### config.mk
export PLATFORM = asap7
export DESIGN_NAME = plic_claim_arbiter_flat
export DESIGN_NICKNAME = d
export VERILOG_FILES = /design/src/rtl/plic_claim_arbiter_if.sv /design/src/rtl/plic_claim_arbiter.sv /design/src/flat_wrapper.sv
export SDC_FILE = /design/constraint.sdc
export NUM_CORES = 1
export LEC_CHECK = 0
export BUFFER_PORTS_ARGS = -buffer_cell BUFx3_ASAP7_75t_R
export CAP_MARGIN = 20
export CORE_UTILIZATION = 35
export CORNER = BC
export DETAILED_ROUTE_END_ITERATION = 12
export GPL_ROUTABILITY_DRIVEN = 0
export SLEW_MARGIN = 20
export SYNTH_ARGS = -nofsm -noshare
export SYNTH_HDL_FRONTEND = slang
export SYNTH_SLANG_ARGS = --single-unit
### constraint.sdc
# times in ps, capacitances in fF
create_clock -name clk_i -period 348 [get_ports clk_i]
set_clock_uncertainty 5 [all_clocks]
set_input_delay 17.4 -clock clk_i [delete_from_list [all_inputs] [get_ports clk_i]]
set_output_delay 17.4 -clock clk_i [all_outputs]
set_load 0.5 [all_outputs]
### src/rtl/plic_claim_arbiter_if.sv
// Gateway handshake and claim/complete bus shared by the PLIC core and its neighbours.
// The master side is the gateway array plus register file; the slave side is the core.
interface plic_claim_arbiter_if #(
    parameter int IRQ_NUM  = 3,
    parameter int ID_WIDTH = $clog2(IRQ_NUM)
);
    logic [IRQ_NUM-1:0]  gw_valid_i;
    logic [IRQ_NUM-1:0]  gw_ready_o;
    logic [IRQ_NUM-1:0]  gw_comp_o;
    logic                claim_i;
    logic [ID_WIDTH-1:0] claim_id_o;
    logic                comp_i;
    logic [ID_WIDTH-1:0] comp_id_i;

    modport master (
        output gw_valid_i, claim_i, comp_i, comp_id_i,
        input  gw_ready_o, gw_comp_o, claim_id_o
    );

    modport slave (
        input  gw_valid_i, claim_i, comp_i, comp_id_i,
        output gw_ready_o, gw_comp_o, claim_id_o
    );
endinterface

### src/rtl/plic_claim_arbiter.sv
// Single-target PLIC core: pending latch, registered priority arbitration, claim/complete.
// Optional sticky completion error flag enabled by defining PLIC_COMP_ERR_EN.
module plic_claim_arbiter #(
    parameter int IRQ_NUM        = 3,
    parameter int IRQ_PRIO_WIDTH = 3,
    parameter int ID_WIDTH       = $clog2(IRQ_NUM)
) (
    input  logic                              clk_i,
    input  logic                              rst_n_i,
    plic_claim_arbiter_if.slave               cc_if,
    input  logic [IRQ_NUM*IRQ_PRIO_WIDTH-1:0] prio_i,
    input  logic [IRQ_NUM-1:0]                ie_i,
    input  logic [IRQ_PRIO_WIDTH-1:0]         thold_i,
    output logic [IRQ_NUM-1:0]                ip_o,
    output logic                              ext_irq_o,
    output logic                              err_o
);
    logic [IRQ_NUM-1:0]        r_ip;
    logic [IRQ_NUM-1:0]        r_claimed;
    logic [IRQ_NUM-1:0]        r_gw_comp;
    logic [ID_WIDTH-1:0]       r_max_id_p1;
    logic [IRQ_PRIO_WIDTH-1:0] r_max_prio_p1;

    logic [IRQ_PRIO_WIDTH-1:0] w_prio [IRQ_NUM];
    logic [ID_WIDTH-1:0]       w_best_id;
    logic [IRQ_PRIO_WIDTH-1:0] w_best_prio;
    logic                      w_claim_ok;
    logic [ID_WIDTH-1:0]       w_claim_id;
    logic [IRQ_NUM-1:0]        w_ready;
    logic [IRQ_NUM-1:0]        w_hs;
    logic [IRQ_NUM-1:0]        w_claim_oh;
    logic [IRQ_NUM-1:0]        w_comp_oh;
    logic [IRQ_NUM-1:0]        w_ip_nxt;
    logic [IRQ_NUM-1:0]        w_claimed_nxt;

    always_comb begin
        for (int i = 0; i < IRQ_NUM; i++) begin
            w_prio[i] = prio_i[i*IRQ_PRIO_WIDTH +: IRQ_PRIO_WIDTH];
        end
    end

    // Ascending scan with strict '>' keeps the lowest ID on a priority tie.
    always_comb begin
        w_best_id   = '0;
        w_best_prio = '0;
        for (int i = 1; i < IRQ_NUM; i++) begin
            if (r_ip[i] && ie_i[i] && (w_prio[i] != '0) && (w_prio[i] > w_best_prio)) begin
                w_best_id   = ID_WIDTH'(i);
                w_best_prio = w_prio[i];
            end
        end
    end

    // Revalidate the registered winner against live state so a claim issued
    // before the arbitration stage catches up never hands out a stale ID.
    always_comb begin
        w_claim_ok = r_ip[r_max_id_p1] && ie_i[r_max_id_p1] &&
                     (w_prio[r_max_id_p1] > thold_i);
        w_claim_id = w_claim_ok ? r_max_id_p1 : '0;
    end

    always_comb begin
        w_ready    = ~r_ip & ~r_claimed;
        w_ready[0] = 1'b0;
        w_hs       = cc_if.gw_valid_i & w_ready;
        w_claim_oh = '0;
        w_comp_oh  = '0;
        for (int i = 1; i < IRQ_NUM; i++) begin
            w_claim_oh[i] = cc_if.claim_i && (w_claim_id == ID_WIDTH'(i));
            w_comp_oh[i]  = cc_if.comp_i && (cc_if.comp_id_i == ID_WIDTH'(i)) && r_claimed[i];
        end
        w_ip_nxt      = (r_ip | w_hs) & ~w_claim_oh;
        w_claimed_nxt = (r_claimed | w_claim_oh) & ~w_comp_oh;
    end

    // Stage p1: pending/claimed state and arbitration result
    always_ff @(posedge clk_i or negedge rst_n_i) begin
        if (!rst_n_i) begin
            r_ip          <= '0;
            r_claimed     <= '0;
            r_gw_comp     <= '0;
            r_max_id_p1   <= '0;
            r_max_prio_p1 <= '0;
        end else begin
            r_ip          <= w_ip_nxt;
            r_claimed     <= w_claimed_nxt;
            r_gw_comp     <= w_comp_oh;
            r_max_id_p1   <= w_best_id;
            r_max_prio_p1 <= w_best_prio;
        end
    end

`ifdef PLIC_COMP_ERR_EN
    logic r_err;

    always_ff @(posedge clk_i or negedge rst_n_i) begin
        if (!rst_n_i) begin
            r_err <= 1'b0;
        end else if (cc_if.comp_i && (w_comp_oh == '0)) begin
            r_err <= 1'b1;
        end
    end

    assign err_o = r_err;
`else
    assign err_o = 1'b0;
`endif

    assign cc_if.gw_ready_o = w_ready;
    assign cc_if.gw_comp_o  = r_gw_comp;
    assign cc_if.claim_id_o = w_claim_id;
    assign ip_o             = r_ip;
    assign ext_irq_o        = (r_max_prio_p1 > thold_i);
endmodule
### src/flat_wrapper.sv
// flat-port wrapper written by rule: the top's interface ports become plain ports
module plic_claim_arbiter_flat 
#(
    parameter int IRQ_NUM        = 3,
    parameter int IRQ_PRIO_WIDTH = 3,
    parameter int ID_WIDTH       = $clog2(IRQ_NUM)
)
  (clk_i, rst_n_i, prio_i, ie_i, thold_i, ip_o, ext_irq_o, err_o, cc_if_gw_valid_i, cc_if_claim_i, cc_if_comp_i, cc_if_comp_id_i, cc_if_gw_ready_o, cc_if_gw_comp_o, cc_if_claim_id_o);
  plic_claim_arbiter_if #(.IRQ_NUM(IRQ_NUM), .ID_WIDTH(ID_WIDTH)) cc_if_i ();
  input  logic clk_i;
  input  logic rst_n_i;
  input  logic [IRQ_NUM*IRQ_PRIO_WIDTH-1:0] prio_i;
  input  logic [IRQ_NUM-1:0] ie_i;
  input  logic [IRQ_PRIO_WIDTH-1:0] thold_i;
  output logic [IRQ_NUM-1:0] ip_o;
  output logic ext_irq_o;
  output logic err_o;
  input wire logic [$bits(cc_if_i.gw_valid_i)-1:0] cc_if_gw_valid_i;
  input wire logic [$bits(cc_if_i.claim_i)-1:0] cc_if_claim_i;
  input wire logic [$bits(cc_if_i.comp_i)-1:0] cc_if_comp_i;
  input wire logic [$bits(cc_if_i.comp_id_i)-1:0] cc_if_comp_id_i;
  output wire logic [$bits(cc_if_i.gw_ready_o)-1:0] cc_if_gw_ready_o;
  output wire logic [$bits(cc_if_i.gw_comp_o)-1:0] cc_if_gw_comp_o;
  output wire logic [$bits(cc_if_i.claim_id_o)-1:0] cc_if_claim_id_o;
  assign cc_if_i.gw_valid_i = cc_if_gw_valid_i;
  assign cc_if_i.claim_i = cc_if_claim_i;
  assign cc_if_i.comp_i = cc_if_comp_i;
  assign cc_if_i.comp_id_i = cc_if_comp_id_i;
  assign cc_if_gw_ready_o = cc_if_i.gw_ready_o;
  assign cc_if_gw_comp_o = cc_if_i.gw_comp_o;
  assign cc_if_claim_id_o = cc_if_i.claim_id_o;
  plic_claim_arbiter #(.IRQ_NUM(IRQ_NUM), .IRQ_PRIO_WIDTH(IRQ_PRIO_WIDTH), .ID_WIDTH(ID_WIDTH)) u_core (.clk_i(clk_i), .rst_n_i(rst_n_i), .cc_if(cc_if_i), .prio_i(prio_i), .ie_i(ie_i), .thold_i(thold_i), .ip_o(ip_o), .ext_irq_o(ext_irq_o), .err_o(err_o));
endmodule
---- After elaboration in Yosys (flattened, before gate mapping) ----
Index checks and enable logic that the tools add are counted.
storage, ports and cells
  output and inout port bits .............. 13
  bits of input ports ..................... 24
  flip-flop bits (word level) ............. 13
  word-level logic and storage cells ...... 54
operators by class
  reduce and logical (&&, ||, !) cells .... 16
  bitwise operators ....................... 11
  order comparisons ....................... 6
  equality and inequality tests ........... 4
  mux-type cells .......................... 12
operators by type and width
  cell                count
  $logic_and 1x1->1   14
  $and 3x3->3         4
  $mux 3              4
  $not 3->3           4
  $gt 3x3->1          3
  $bmux 3 s2          1
  $or 3x3->3          2
  $reduce_bool 3->1   2
  $bmux 1 s2          2
  $eq 2x1->1 const B  2
  $eq 2x2->1 const B  2
  $mux 2              2
  $ge 3x3->1 const B  1
  $gt 3x1->1 const B  1
  $lt 2x3->1 const B  1
  $mux 1              3
  $not 2->3           1

---- Depth between registers and ports, before layout ----
Gate-level depths: netlist (run 1).
  depth in word-level cells ............... 11
  mapped depth ............................ 7
  depth with buffers taken out ............ 7

---- Least setup slack after synthesis (run 1) ----
OpenSTA, ideal clock, no wires.
  path type ............................... flip-flop to flip-flop
  from .................................... reg u_core.r_max_id_p1[0]
  to ...................................... reg u_core.r_claimed[1]
  clock period less this slack ............ 182.1 ps
  library setup time ...................... 15.1 ps
  buffers on the path ..................... 1
  arrival time ............................ 162.0 ps
  slack ................................... 165.9 ps
  data required time ...................... 327.9 ps
  cell stages (with the launch flop) ...... 8
  cell sequence ........................... DFFASRHQNx1 -> BUFx6f -> AND2x4 -> AO33x2 -> AOI221x1 -> MAJx2 -> OR3x2 -> AOI21x1
on the way
  cells in the longest elaborated chain, start to end .. 11
  elaborated cells on any way between the ends .. 16
  those cells by class .................... 1 x order compare; 1 x eq/ne; 8 x mux; 3 x bitwise; 3 x reduce/logical
ends and longest elaborated chain
  what                                       RTL line                  RTL
  start: declaration                         plic_claim_arbiter.sv:21  logic [ID_WIDTH-1:0] r_max_id_p1;
  start signal: assignment                   plic_claim_arbiter.sv:88  r_max_id_p1 <= w_best_id;
  $not 2->3 (not written as such)            plic_claim_arbiter.sv:58  (w_prio[r_max_id_p1] > thold_i);
  $bmux 3 s2                                 plic_claim_arbiter.sv:58
  $mux 3 (not written as such) (2 in a row)  plic_claim_arbiter.sv:58
  $gt 3x3->1                                 plic_claim_arbiter.sv:58
  $logic_and 1x1->1                          plic_claim_arbiter.sv:57  w_claim_ok = r_ip[r_max_id_p1] && ie_i[r_max_id_p1] &&
  $mux 2 (*)                                 plic_claim_arbiter.sv:59  w_claim_id = w_claim_ok ? r_max_id_p1 : '0;
  $eq 2x1->1 (*)                             plic_claim_arbiter.sv:69  w_claim_oh[i] = cc_if.claim_i && (w_claim_id == ID_WIDTH'(i));
  $logic_and 1x1->1 (*)                      plic_claim_arbiter.sv:69
  $or 3x3->3 (*)                             plic_claim_arbiter.sv:73  w_claimed_nxt = (r_claimed | w_claim_oh) & ~w_comp_oh;
  $and 3x3->3 (*)                            plic_claim_arbiter.sv:73
  named net u_core.w_claimed_nxt[1]          plic_claim_arbiter.sv:34  logic [IRQ_NUM-1:0] w_claimed_nxt;
  end signal: assignment                     plic_claim_arbiter.sv:86  r_claimed <= w_claimed_nxt;
  end: declaration                           plic_claim_arbiter.sv:19  logic [IRQ_NUM-1:0] r_claimed;
The timed path passes the listed nets; every way through them passes the cells marked *. The select of a mux whose other input is x is not followed.

---- Final worst setup path (run 1) ----
  from .................................... reg u_core.r_max_id_p1[0]
  to ...................................... out cc_if_claim_id_o[0]
on the way
  cells in the longest elaborated chain, start to end .. 7
  elaborated cells on any way between the ends .. 12
  those cells by class .................... 1 x order compare; 8 x mux; 1 x bitwise; 2 x reduce/logical
ends and longest elaborated chain
  what                                       RTL line                  RTL
  $not 2->3 (not written as such)            plic_claim_arbiter.sv:58
  $bmux 3 s2                                 plic_claim_arbiter.sv:58
  $mux 3 (not written as such) (2 in a row)  plic_claim_arbiter.sv:58
  $gt 3x3->1                                 plic_claim_arbiter.sv:58
  $logic_and 1x1->1                          plic_claim_arbiter.sv:57
  $mux 2 (*)                                 plic_claim_arbiter.sv:59
  end: declaration                           flat_wrapper.sv:24        output wire logic [$bits(cc_if_i.claim_id_o)-1:0] cc_if_claim_id_o;
Every way passes the cells marked *; elsewhere a longest branch is shown, timed or not. The select of a mux whose other input is x is not followed.

==> reports/metrics.cfg, run 1 <==
[worst_setup_path]
end_kind=output pin
crit_fanout=10
cpPeakStageDelay_ps=66
worst_setup_path_start_kind=flop
cp_num_buf_inv=1
worstPathArrival_ps=208
worstPathRequired_ps=326
path_cells=AND2x4 > AO33x2 > AOI221x1 > MAJx2 > NOR2x1 > BUFx3
crit_slowest_cell=DFFASRHQNx1
crit_type=reg -> out
crit_family=flip-flops

[timing]
setup_viol=0
fin_crit_ps=230.8
slew_headroom=0.8038
hold_violations=0
fin_setup_tns_ps=0
max_clock_freq_ghz=4.334
worst_pin_slew_ps=62.80
setup_slack_ps=117.2
finalCritPeriodShare=0.6631
rsz0062_at_grt=false
finalMaxSlewViolations=0

[global_route]
grt_first_pass_wirelength_um=359
grt_pass1_vias=931
grt-ovfl-total=0
grt_max_degree=12
grt.total_usage=0.04715

[run_status]
status=finished clean

[layout]
stdcell_area_um2=15.82
drive_above_1_share=0.4577
stdcell_count=182
finalNetCount=167
num_antenna_cells=0
area_delta_synth_final_pct=47.42
fillCellCount=176

[routing]
wl_m2_um=77
route.vias.total=930
wl_um=214
dr_wl_m3_um=103
dr.max_layer_used=M5
drtAntennaViolNets=0
wl_m4_um=17
viasPerCell=5.110
first_pass_iters=2
drc=0
drt_iter0_markers=7
wl_per_cell_um=1.176

[logic_synthesis]
ys_async_sr_fraction=1.000
ys_top_cells_by_count=21 x INVx1, 11 x DFFASRHQNx1, 9 x AO21x1, 5 x AND2x2, 5 x NOR2x1
syn_area_um2=10.73
synthCells=88
yosysMostFrequentCell=INVx1
yosysWarnings=1
synth_largest_area_cell=DFFASRHQNx1
seq_area_frac_synth=0.3886
ys_seq_elements=11
synth_area_leaders=DFFASRHQNx1 39%, INVx1 8.6%, AO21x1 7.3%
synth_ff_type=DFFASRHQNx1
yosysUniqueCellTypes=30
synth.top_cell.area_share=0.3886
avgSynthCellArea_um2=0.1219

[place]
io_buffers=30
pre_cts_slack_ps=145.3
place_hpwl_um=182.2
place_area_um2=14.65
dp_cells=166

[floorplan]
die_y_um=7.537
initial_core_util=0.3608
num_rows=20
die_area_um2=56.81
die_w_um=7.537
ioPinCount=37
core_region_area_um2=29.74

[clock_network]
cts_setup_buffers=0
cts_buffers=3
path_clk_slew_ps=15
cts_buffer_depth=2
cts_tree=built
cts_max_level=1
clkLatencyLatePin_ps=29
ctsResizeCount=0
clkSinkCount=11
ctsRootBufferMaster=BUFx2
cts_hold_buffers=10

[power]
ir_worst_vdd_v=0.004654
power_density_nw_per_um2=8997
p_leak_nw=8.337

[flow_run]
cap_violations=0

[hold_path]
hold_path_class=in -> async

[worst min-delay path, stage by stage]
cell and delay [ps]:
BUFx2 10, BUFx3 11, BUFx2 22
[cell type report]
cell class	count	area (µm²)	area share
clock buffer	4	0.2916	0.01843
inverter	22	0.9769	0.06175
multi-input combinational	48	5.059	0.3198
tap	40	1.166	0.07373
timing repair buffer	42	3.499	0.2212
tie	15	0.6561	0.04147
sequential	11	4.170	0.2636
[sequential cells by signal (all words and copies together) (netlist names)]
register and cells:
u_core.r_max_id_p1 2, u_core.ip_o 2, u_core.cc_if.gw_comp_o 2, u_core.r_max_prio_p1 3, u_core.r_claimed 2
[report_power, final]
part           internal (mW)  switching, mW
registers             0.0493        0.00844
clock network         0.0152         0.0156
logic                 0.0311         0.0226
total                 0.0957         0.0467
[per-stage QoR]
stage	total power [mW]	utilization	hold slack [ps]
CTS	0.1421	0.5270	0.4050
floorplan	0.09314	-	-4.504
detailed placement	0.1093	0.4926	16.92
finish	0.1423	0.5319	3.629
global route	0.1472	0.5319	5.027
global placement	0.1090	0.4926	16.94
[placed cells by master, fill, tap and decap left out]
| master | count |
|---|---|
| AND3x1 | 2 |
| NAND2x1 | 1 |
| OAI21x1 | 1 |
| INVx1 | 21 |
| OR3x1 | 3 |
| AND4x1 | 2 |
| AND4x2 | 1 |
| AND2x2 | 5 |
| AO32x1 | 1 |
| OA211x2 | 1 |
| DFFASRHQNx1 | 11 |
| BUFx2 | 16 |
| OA21x2 | 2 |
| OR2x2 | 1 |
| AO21x1 | 9 |
| AND2x4 | 2 |
| AO222x2 | 1 |
| OR3x2 | 1 |
| AND5x1 | 1 |
| AO33x2 | 1 |
| TIELOx1 | 4 |
| INVx2 | 1 |
| AOI21x1 | 2 |
| NOR2x1 | 5 |
| MAJx2 | 3 |
| BUFx3 | 30 |
| AOI221x1 | 1 |
| OR4x1 | 1 |
| TIEHIx1 | 11 |
| AOI22x1 | 1 |
[metal layers]
| layer | track usage | vias to the layer above |
|---|---|---|
| M7 | 0 | - |
| M5 | 0.02496 | 0 |
| M6 | 0 | 0 |
| M3 | 0.09399 | 51 |
| M1 | - | 379 |
| M2 | 0.09726 | 479 |
| M4 | 0.01510 | 21 |
[final timing paths]
path,slack [ps],to,cells after the start,start
min in group clk_i,5,u_core.r_claimed[1],4,cc_if_claim_i
hold / removal,4,u_core.cc_if.gw_comp_o[2],3,rst_n_i
setup reg to reg,142,u_core.ip_o[1],6,u_core.r_max_id_p1[0]
hold reg to reg,41,u_core.r_claimed[1],1,u_core.r_claimed[1]
setup / recovery,117,cc_if_claim_id_o[0],6,u_core.r_max_id_p1[0]
max in group asynchronous,323,u_core.r_max_id_p1[0],3,rst_n_i
[cells by family after synthesis]
family | share of synthesized area
AO/OA/AOI/OAI | 0.2092
adder cells (fa/ha/maj) | 0.03668
buffers and inverters | 0.1318
flip-flops | 0.3886
other | 0.008152
AND/OR/NAND/NOR | 0.2255
(Power assumes the default switching activity.)
==> inputs of run 2 (changes only) <==
clock period = 210 ps   (was 348 ps; I/O delays follow)
==> run 2 against run 1 <==
Net effect: register-to-register slack worse by 120 ps; global-route usage up 0.42 points; setup slack worse by 110 ps; clock power rose to 2.6 times the previous value; flip-flop and latch count unchanged; die area unchanged.
==> reports/metrics.cfg, run 2 (synthesis gave the netlist of run 1 again) <==
[run_status]
status=finished clean

[timing]
finalMaxSlewViolations=0
worst_pin_slew_ps=36.81
setup_viol=0
finalCritPeriodShare=0.9571
hold_violations=0
max_clock_freq_ghz=4.976
rsz0062_at_grt=false
fin_setup_tns_ps=0
slew_headroom=0.8850
fin_crit_ps=201.0

[global_route]
grt_pass1_vias=1046
grt-ovfl-total=0
grt_max_degree=12
grt.total_usage=0.05131
grt_first_pass_wirelength_um=385

[routing]
route.vias.total=973
drtAntennaViolNets=0
wl_um=231
first_pass_iters=3
wl_per_cell_um=1.203
drt_iter0_markers=4
viasPerCell=5.068
drc=0

[flow_run]
cap_violations=0

[place]
io_buffers=30
dp_cells=167
place_hpwl_um=188.4

[power]
p_leak_nw=9.049
internal-power_uw=189.3
sw_frac_of_total=0.3007
p_switching_uw=81.40
p_comb_frac=0.363
seqPwrFrac=0.345
power_density_nw_per_um2=16170
finalPower_uw=270.7
ir_worst_vdd_v=0.009253
pwr-share-clk=0.293

[layout]
num_antenna_cells=0
final_cell_mix=32 x BUFx3, 23 x BUFx2, 21 x INVx1
stdcell_count=192
largest_register_ffs=3
area_delta_synth_final_pct=55.98
top_register=u_core.r_max_prio_p1
drive_above_1_share=0.4934
layout_commonest_cell=BUFx3
finalNetCount=177

[clock_network]
ctsResizeCount=0
path_clk_slew_ps=17
ctsRootBufferMaster=BUFx2
cts_buffers=3
cts_tree=built
cts_max_level=1
clkLatencyLatePin_ps=30
cts_buffer_depth=2
clkSinkCount=11

[worst_setup_path]
worstPathRequired_ps=195
crit_fanout=4
worstPathArrival_ps=185
end_kind=output pin
worst_setup_path_start_kind=flop
crit_type=reg -> out

[floorplan]
die_y_um=7.537
die_area_um2=56.81
die_w_um=7.537
core_region_area_um2=29.74
ioPinCount=37
initial_core_util=0.3608
num_rows=20

[hold_path]
hold_path_class=in -> reg

[run 2: stage by stage]
step	utilization	setup slack [ps]	instance area, µm²	hold WS, ps
2_1_floorplan	-	27.86	11.30	-11.40
3_3_place_gp	0.4956	23.97	14.74	10.00
3_5_place_dp	0.4956	23.28	14.74	9.900
4_1_cts	0.5627	8.900	16.74	1.723
5_1_grt	0.5627	1.668	16.74	1.553
6_report	0.5627	9.017	16.74	2.165
[run 2: final cells by class]
cell class / instances / area, µm²
fillers: 170 / 13.01
multi-input cells: 48 / 5.059
repair buffers: 52 / 4.257
flip-flops and latches: 11 / 4.170
well taps: 40 / 1.166
inverters: 22 / 0.9769
tie cells: 15 / 0.6561
clock buffers: 4 / 0.4520
[run 2: routing by layer]
layer / up-vias / wire [µm] / GRT usage
M7: - / 0 / 0
M6: 0 / 0 / 0
M5: 0 / 18 / 0.03231
M4: 21 / 22 / 0.01869
M3: 55 / 107 / 0.1027
M2: 498 / 82 / 0.09882
M1: 399 / - / -
[run 2: worst max-delay path: stages, from the launching register on]
cell and delay, ps:
DFFASRHQNx1 46, BUFx3 18, NOR2x1 8, AO33x2 28, AOI221x1 13, MAJx2 21
NOR2x1 7, BUFx3 13
[run 2: power groups by stage]
stage / combinational, mW / sequential (mW) / clock, mW
5_1_grt: 0.103 / 0.0944 / 0.0821
4_1_cts: 0.0987 / 0.0935 / 0.0798
2_1_floorplan: 0.0608 / 0.0936 / 0
6_report: 0.0982 / 0.0933 / 0.0792
3_3_place_gp: 0.0861 / 0.0957 / 0
3_5_place_dp: 0.0869 / 0.0961 / 0
[run 2: worst paths after layout]
path                                       start                         to  slack, ps  depth (start not counted)
min in group asynchronous                rst_n_i  u_core.cc_if.gw_comp_o[1]          9                          4
setup / recovery           u_core.r_max_id_p1[0]        cc_if_claim_id_o[0]          9                          7
max in group asynchronous                rst_n_i        u_core.r_claimed[2]        181                          4
hold reg to reg              u_core.r_claimed[1]        u_core.r_claimed[1]         40                          1
setup reg to reg           u_core.r_max_id_p1[0]        u_core.r_claimed[1]         21                          7
hold / removal                         prio_i[7]    u_core.r_max_prio_p1[1]          2                          3
[run 2: timing repair]
action,4_1_cts,5_1_grt
setup buffers,1,0
hold buffers,20,0
endpoints found under the setup margin,1,0
endpoints found under the hold margin,20,0
